--- src/rtl/musa_if_pkg.sv ---
// Shared types and defaults for the instruction fetch stage and its return stack.
package musa_if_pkg;

  typedef enum logic {
    FETCH = 1'b0,
    VALID = 1'b1
  } state_t;

  localparam logic [31:0] DEFAULT_RESET_PC    = 32'h0000_0000;
  localparam int          DEFAULT_STACK_DEPTH = 8;

endpackage

--- src/rtl/return_stack.sv ---
// Return-address stack with level flags and a sticky overflow/underflow error.
// Push+pop together overwrites the top in place; on an empty stack it acts as a push.
module return_stack
  import musa_if_pkg::*;
#(
  parameter int DEPTH = DEFAULT_STACK_DEPTH
) (
  input  logic        clk,
  input  logic        reset,
  input  logic        push,
  input  logic        pop,
  input  logic [31:0] din,
  output logic [31:0] top,
  output logic        empty,
  output logic        full,
  output logic        err
);

  localparam int LW = $clog2(DEPTH + 1);
  localparam int AW = $clog2(DEPTH);
  localparam logic [LW-1:0] FULL_LEVEL = LW'(DEPTH);

  logic [31:0]   mem [DEPTH];
  logic [LW-1:0] level;
  logic [AW-1:0] top_idx;
  logic [AW-1:0] wr_idx;
  logic          do_push;
  logic          do_pop;
  logic          do_replace;
  logic          bad_op;

  assign empty   = (level == '0);
  assign full    = (level == FULL_LEVEL);
  // Wraps correctly at a full level because the live range is 1..DEPTH.
  assign top_idx = level[AW-1:0] - AW'(1);
  assign top     = empty ? 32'h0 : mem[top_idx];

  assign do_replace = push & pop & ~empty;
  assign do_push    = push & ~full & (~pop | empty);
  assign do_pop     = pop & ~push & ~empty;
  assign bad_op     = (push & ~pop & full) | (pop & ~push & empty);
  assign wr_idx     = do_replace ? top_idx : level[AW-1:0];

  always_ff @(posedge clk) begin
    if (!reset && (do_push || do_replace)) begin
      mem[wr_idx] <= din;
    end
  end

  always_ff @(posedge clk) begin
    if (reset) begin
      level <= '0;
      err   <= 1'b0;
    end else begin
      if (do_push) begin
        level <= level + LW'(1);
      end else if (do_pop) begin
        level <= level - LW'(1);
      end
      if (bad_op) begin
        err <= 1'b1;
      end
    end
  end

endmodule

--- src/rtl/if_stage.sv ---
// Instruction fetch stage: FETCH/VALID handshake with instruction memory plus an optional
// return-address stack, compiled in when the macro MUSA_RAS_EN is defined.
module if_stage
  import musa_if_pkg::*;
#(
  parameter logic [31:0] RESET_PC    = DEFAULT_RESET_PC,
  parameter int          STACK_DEPTH = DEFAULT_STACK_DEPTH
) (
  input  logic        clk,
  input  logic        reset,
  input  logic [31:0] next_pc,
  input  logic        pc_load,
  input  logic        stall,
  input  logic        push,
  input  logic        pop,
  output logic [31:0] imem_addr,
  output logic        imem_req,
  input  logic        imem_ack,
  input  logic [31:0] imem_data,
  output logic [31:0] instr,
  output logic        instr_valid,
  output logic [31:0] pc,
  output logic [31:0] pc_1,
  output logic [31:0] stack,
  output logic        stack_empty,
  output logic        stack_full,
  output logic        stack_err
);

  state_t      state, state_n;
  logic [31:0] pc_n;
  logic [31:0] instr_n;

  always_ff @(posedge clk) begin
    if (reset) begin
      state <= FETCH;
      pc    <= RESET_PC;
      instr <= 32'h0;
    end else begin
      state <= state_n;
      pc    <= pc_n;
      instr <= instr_n;
    end
  end

  // A redirect always wins: it drops any same-cycle fetch data and refetches from next_pc.
  always_comb begin
    state_n = state;
    pc_n    = pc;
    instr_n = instr;
    case (state)
      FETCH: begin
        if (pc_load) begin
          pc_n = next_pc;
        end else if (imem_ack) begin
          instr_n = imem_data;
          state_n = VALID;
        end
      end
      VALID: begin
        if (pc_load) begin
          pc_n    = next_pc;
          state_n = FETCH;
        end else if (!stall) begin
          pc_n    = pc_1;
          state_n = FETCH;
        end
      end
      default: state_n = FETCH;
    endcase
  end

  assign pc_1        = pc + 32'd1;
  assign imem_addr   = pc;
  assign imem_req    = (state == FETCH);
  assign instr_valid = (state == VALID);

`ifdef MUSA_RAS_EN
  return_stack #(
    .DEPTH(STACK_DEPTH)
  ) u_return_stack (
    .clk   (clk),
    .reset (reset),
    .push  (push),
    .pop   (pop),
    .din   (pc_1),
    .top   (stack),
    .empty (stack_empty),
    .full  (stack_full),
    .err   (stack_err)
  );
`else
  logic unused_ras;

  assign unused_ras  = push ^ pop ^ (STACK_DEPTH == 0);
  assign stack       = 32'h0;
  assign stack_empty = 1'b1;
  assign stack_full  = 1'b0;
  assign stack_err   = 1'b0;
`endif

endmodule
--- config.mk ---
export PLATFORM = ihp-sg13g2
export DESIGN_NAME = if_stage
export DESIGN_NICKNAME = d
export VERILOG_FILES = /design/src/rtl/musa_if_pkg.sv /design/src/rtl/return_stack.sv /design/src/rtl/if_stage.sv
export SDC_FILE = /design/constraint.sdc
export NUM_CORES = 1
export LEC_CHECK = 0
export BUFFER_PORTS_ARGS = -buffer_cell sg13g2_buf_1
export CORE_MARGIN = 20
export CORE_UTILIZATION = 50
export DETAILED_ROUTE_END_ITERATION = 12
export GPL_ROUTABILITY_DRIVEN = 1
export PLACE_DENSITY = 0.85
export SLEW_MARGIN = 20
export SYNTH_ARGS = -nofsm -noshare
export SYNTH_HDL_FRONTEND = slang
export SYNTH_SLANG_ARGS = --single-unit
--- constraint.sdc ---
create_clock -name clk -period 2.89 [get_ports clk]
set_input_delay 0.4335 -clock clk [delete_from_list [all_inputs] [get_ports clk]]
set_output_delay 0.4335 -clock clk [all_outputs]
set_load 0.05 [all_outputs]
==> flow_metrics.py, run 1 <==
metrics = {
    "critical_path": {
        "cp_max_fo": 7,
        "required_ns": 2.46,
        "worstReg2RegEnd": "imem_addr[30]",
        "end_kind": "output port",
        "setup.worst_path.class": "reg2out",
        "arrival_ns": 2.06,
        "start_kind": "register",
        "ff2ff_setup_slack_ns": 1.10,
        "ff2ff_path_depth": 7,
        "rr_startpoint": "imem_addr[8]",
    },
    "power_and_ir_drop": {
        "ir_drop_v": 0.00581,
        "p_clk_share_pct": 29.3,
        "p_int_w": 0.00179,
        "seq_power_share_pct": 53.8,
        "leakage_nw": 374,
        "p_sw_w": 0.000636,
        "pwr-share-comb_pct": 16.9,
        "sw_frac_of_total_pct": 26.2,
        "p_total_w": 0.00243,
        "power_density_nw_per_um2": 253,
    },
    "worst_hold_path": {
        "hold_class": "in2reg",
        "min_delay_worst_endpoint": "imem_addr[9]",
        "hold_depth": 3,
        "min_from": "next_pc[9]",
    },
    "placement": {
        "dp_cells": 764,
        "hpwl_um": 16900,
        "finalWeightedCongestion": 0.591,
        "port_buffers": 198,
    },
    "clocking": {
        "root_buffer": "buf_4",
        "path_clk_slew_ns": 0.03,
        "clockBufferDepth": 2,
        "clock_latency_ns": 0.33,
        "cts_resized": 0,
        "cts.sinks": 65,
        "cts.htree.levels": 4,
        "cts_setup_buffers": 0,
        "tritoncts": "built",
        "ctsHoldBuffers": 0,
        "numCtsBuffers": 17,
    },
    "final_layout": {
        "regArea_um2": 3180,
        "utilization_pct": 64.1,
        "diodes": 0,
        "drive_above_1_share_pct": 3.27,
        "fill_cells": 804,
        "area_growth_pct": 24.6,
        "multi_input_area_um2": 3430,
        "num-nets-final": 854,
        "fin_cells": 796,
    },
    "routing": {
        "drt_iter0_markers": 241,
        "wl_metal4_um": 662,
        "dr_wl_metal3_um": 9150,
        "wl_per_cell_um": 25.3,
        "drc": 0,
        "wl_um": 20100,
        "dr.pass1.iters": 4,
        "vias": 4201,
        "wl_metal2_um": 10300,
        "postRouteAntennaNets": 0,
        "viasPerCell": 5.28,
    },
    "timing": {
        "timing.final.crit_share_pct": 86.1,
        "hold_viol_final": 0,
        "fin_skew_ns": 0.00273,
        "finalSetupTns_ns": 0,
        "finalMaxSlewViolations": 0,
        "drv_fanout": 1,
        "worstMarginPinSlew_ns": 0.468,
        "setup_violations": 0,
        "clock.fmax_mhz": 402,
        "fin_crit_ns": 2.49,
        "relSlewSlack_pct": 81.3,
        "rsz0062_at_grt": "false",
    },
    "floorplan": {
        "floorplan.die_area_um2": 27000,
        "die_w_um": 164,
        "coreArea_um2": 15000,
        "die_y_um": 164,
        "rows": 32,
        "start_util_pct": 51.5,
        "taps": 0,
        "io_pins": 236,
    },
    "synthesis": {
        "syn-cell-area_um2": 7710,
        "synthFlopType": "dfrbpq_1",
        "yosysUniqueCellTypes": 32,
        "yosys.area.top_type": "dfrbpq_1",
        "netlist_instances": 541,
        "yosys_warnings": 1,
        "yosysMostFrequentCell": "nand2_1",
        "synth_seq_area_share_pct": 41.3,
        "synthTopCellsByArea": "dfrbpq_1, nand2_1, buf_1",
        "synth_area_per_cell_um2": 14.3,
        "netlist.area_leader.share_pct": 41.3,
        "synth_seq_cells": 65,
        "synth_commonest_cells": "nand2_1, buf_1, dfrbpq_1",
    },
    "global_routing": {
        "gr-total-overflow": 0,
        "grt_use_total_pct": 9.90,
        "grt_pass1_wl_um": 29700,
        "grt_pass1_vias": 4262,
        "grt_max_degree": 17,
        "antenna_found_initial": 0,
    },
    "job": {
        "drv_cap": 0,
    },
    "run_status": {
        "violations": "fanout limit",
        "status": "finished, violations left",
    },
}
layout make-up:
type / count / share of cell area [%]
clock buffer: 17 / 4.08
clock inverter: 15 / 0.850
inverter: 11 / 0.623
multi-input combinational: 349 / 35.7
sequential: 65 / 33.1
tie: 100 / 7.55
timing repair buffer: 239 / 18.1
worst max-delay path: stages, from the launching register on:
cell	delay, ns
dfrbpq_1	0.25
and4_1	0.26
nand4_1	0.33
buf_1	0.20
or4_1	0.26
nor2_1	0.10
xor2_1	0.12
buf_1	0.21
how the worst max path moves through the flow:
stage / start / end / slack (ns)
final: imem_addr[19] / pc_1[30] / 0.40
after global routing: imem_addr[2] / pc_1[19] / 0.24
after CTS: imem_addr[19] / pc_1[30] / 0.42
after detailed placement: imem_addr[19] / pc_1[30] / 0.78
after global placement: imem_addr[1] / pc_1[19] / 0.83
after floorplan: imem_addr[18] / pc_1[29] / 0.79
per-layer routing:
layer | global-route usage (%) | part of all wire [%] | up-vias
Metal1 | - | - | 2174
Metal2 | 24.7 | 51 | 1910
Metal3 | 15.9 | 45 | 115
Metal4 | 0.0684 | 3.3 | 2
Metal5 | 0 | 0.060 | -
layout by cell type, fill, tap and decap left out, drive strengths merged:
| cell | synthesis | final |
|---|---|---|
| a21oi | 56 | 56 |
| a22oi | 3 | 3 |
| and2 | 6 | 6 |
| and3 | 3 | 3 |
| and4 | 6 | 6 |
| buf | 114 | 256 |
| dfrbpq | 65 | 65 |
| inv | 11 | 26 |
| nand2 | 103 | 103 |
| nand2b | 2 | 2 |
| nand3 | 25 | 25 |
| nand3b | 1 | 1 |
| nand4 | 15 | 15 |
| nor2 | 18 | 18 |
| nor2b | 3 | 3 |
| nor3 | 10 | 10 |
| nor4 | 16 | 16 |
| o21ai | 21 | 21 |
| or2 | 6 | 6 |
| or3 | 2 | 2 |
| or4 | 3 | 3 |
| tiehi | 1 | 66 |
| tielo | 1 | 34 |
| xnor2 | 37 | 37 |
| xor2 | 13 | 13 |
state kept, by name, indices dropped and copies added (netlist names):
register     flops
imem_addr       32
instr           32
instr_valid      1
metrics by stage:
| stage | worst slack, ns | hold slack, ns | instance area [um^2] |
|---|---|---|---|
| after floorplan | 0.795 | 0.421 | 8420 |
| after global placement | 0.826 | 0.285 | 9130 |
| after detailed placement | 0.783 | 0.291 | 9130 |
| after CTS | 0.419 | 0.254 | 9610 |
| after global routing | 0.239 | 0.235 | 9610 |
| final | 0.401 | 0.268 | 9610 |
cell families after synthesis:
| family | share of synthesized area, % |
|---|---|
| flops | 41.3 |
| compound gates | 9.55 |
| buf+inv | 14.1 |
| other cells | 0.188 |
| xor+xnor | 9.41 |
| simple gates | 25.5 |
power groups by stage:
stage / registers (W) / clock network (W) / logic, W
6_report: 0.00131 / 0.000710 / 0.000411
4_1_cts: 0.00130 / 0.000726 / 0.000408
2_1_floorplan: 0.00138 / 0 / 0.000268
3_3_place_gp: 0.00131 / 0 / 0.000401
5_1_grt: 0.00131 / 0.000767 / 0.000437
3_5_place_dp: 0.00132 / 0 / 0.000406
(Power assumes the default switching activity.)
==> inputs of run 2 (changes only) <==
- CELL_PAD_IN_SITES_DETAIL_PLACEMENT: unset -> 1
- CELL_PAD_IN_SITES_GLOBAL_PLACEMENT: unset -> 1
- CORE_UTILIZATION: 50 -> 38
- PLACE_DENSITY: 0.85 -> unset
- PLACE_DENSITY_LB_ADDON: unset -> 0.1
- REMOVE_ABC_BUFFERS: unset -> 1
==> flow_metrics.py, run 2 (same netlist as run 1, synthesis figures left out) <==
metrics = {
    "run_status": {
        "status": "finished, violations left",
        "violations": "fanout limit",
    },
    "global_routing": {
        "grt_use_total_pct": 9.02,
        "grt_pass1_vias": 4378,
        "grt_max_degree": 17,
        "grt_pass1_wl_um": 33200,
        "antenna_found_initial": 0,
        "gr-total-overflow": 0,
    },
    "routing": {
        "wl_um": 22600,
        "wl_per_cell_um": 28.1,
        "viasPerCell": 5.06,
        "postRouteAntennaNets": 0,
        "drc": 0,
        "dr_wl_metal3_um": 10100,
        "vias": 4058,
        "wl_metal4_um": 523,
        "drt_iter0_markers": 152,
        "dr.pass1.iters": 4,
        "wl_metal2_um": 11900,
    },
    "placement": {
        "hpwl_um": 18900,
        "finalWeightedCongestion": 0.583,
        "place_area_um2": 9180,
        "port_buffers": 198,
    },
    "timing": {
        "clock.fmax_mhz": 410,
        "fin_crit_ns": 2.44,
        "rsz0062_at_grt": "false",
        "finalMaxSlewViolations": 0,
        "setup_violations": 0,
        "drv_fanout": 1,
        "timing.final.crit_share_pct": 84.3,
        "relSlewSlack_pct": 77.5,
        "hold_viol_final": 0,
        "fin_skew_ns": 0.00953,
        "timing.hold.ws_ns": 0.294,
        "finalSetupTns_ns": 0,
        "worstMarginPinSlew_ns": 0.564,
    },
    "final_layout": {
        "area_growth_pct": 29.8,
        "drive_above_1_share_pct": 3.37,
        "fin_area_um2": 10000,
        "layout_common_cells": "buf_1, nand2_1, tiehi",
        "diodes": 0,
        "num-nets-final": 860,
        "final_common_cell": "buf_1",
    },
    "clocking": {
        "tritoncts": "built",
        "path_clk_slew_ns": 0.03,
        "cts.sinks": 65,
        "ctsHoldBuffers": 0,
        "cts_setup_buffers": 0,
        "clockBufferDepth": 2,
        "clock_latency_ns": 0.30,
        "root_buffer": "buf_8",
        "cts_resized": 0,
        "numCtsBuffers": 17,
        "cts.htree.levels": 4,
    },
    "floorplan": {
        "die_w_um": 182,
        "floorplan.die_area_um2": 33300,
        "die_y_um": 182,
        "io_pins": 236,
        "taps": 0,
        "coreArea_um2": 19300,
        "rows": 36,
        "start_util_pct": 39.9,
    },
    "critical_path": {
        "setup.worst_path.class": "reg2out",
        "worstReg2RegEnd": "imem_addr[30]",
        "start_kind": "register",
        "arrival_ns": 2.00,
        "ff2ff_path_depth": 6,
        "ff2ff_setup_slack_ns": 1.19,
        "rr_startpoint": "imem_addr[9]",
        "end_kind": "output port",
        "required_ns": 2.46,
        "cp_max_fo": 7,
    },
    "power_and_ir_drop": {
        "p_total_w": 0.00292,
        "power_density_nw_per_um2": 292,
        "leakage_nw": 541,
        "ir_drop_v": 0.00497,
    },
    "worst_hold_path": {
        "hold_class": "reg2reg",
        "hold_depth": 2,
        "min_delay_worst_endpoint": "instr[19]",
        "min_from": "instr[19]",
    },
    "job": {
        "drv_cap": 0,
    },
}
[run 2: stage by stage]
stage | instances | worst slack [ns] | util [%]
final | 802 | 0.453 | 51.8
after detailed placement | 770 | 0.747 | 47.5
after floorplan | 525 | 0.434 | -
after global routing | 802 | 0.309 | 51.8
after global placement | 770 | 0.753 | 47.5
after CTS | 802 | 0.412 | 51.8
[run 2: power by group]
group	total, W	internal, W	switching [W]
Clock	0.00120	0.000843	0.000356
Combinational	0.000415	0.0000872	0.000328
Sequential	0.00131	0.00127	0.0000340
Total	0.00292	0.00220	0.000718
[run 2: worst max-delay path: stages (launching register included)]
cell,delay [ns]
dfrbpq_1,0.25
and4_1,0.25
nand4_1,0.34
buf_1,0.20
or4_1,0.25
nor2_1,0.10
xor2_1,0.12
buf_1,0.22
[run 2: worst max path at each step]
stage                       start        to  slack, ns  cells past startpoint
floorplan           imem_addr[17]  pc_1[29]       0.43                      5
global placement    imem_addr[19]  pc_1[31]       0.75                      7
detailed placement  imem_addr[19]  pc_1[31]       0.75                      7
CTS                 imem_addr[19]  pc_1[31]       0.41                      7
global route        imem_addr[19]  pc_1[31]       0.31                      7
finish              imem_addr[19]  pc_1[31]       0.45                      7
[run 2: layout make-up]
type	instances	area [um^2]
tie cells	100	726
flip-flops and latches	65	3180
inverters	11	59.9
multi-input cells	349	3430
fillers	1477	9320
clock inverters	15	81.6
repair buffers	245	1780
clock buffers	17	749
[run 2: layer usage]
metal | track usage (%) | vias to the layer above | share of wire, %
Metal5 | 0 | - | 0
Metal4 | 0.189 | 0 | 2.3
Metal3 | 14.0 | 69 | 45
Metal2 | 23.0 | 1796 | 53
Metal1 | - | 2193 | -
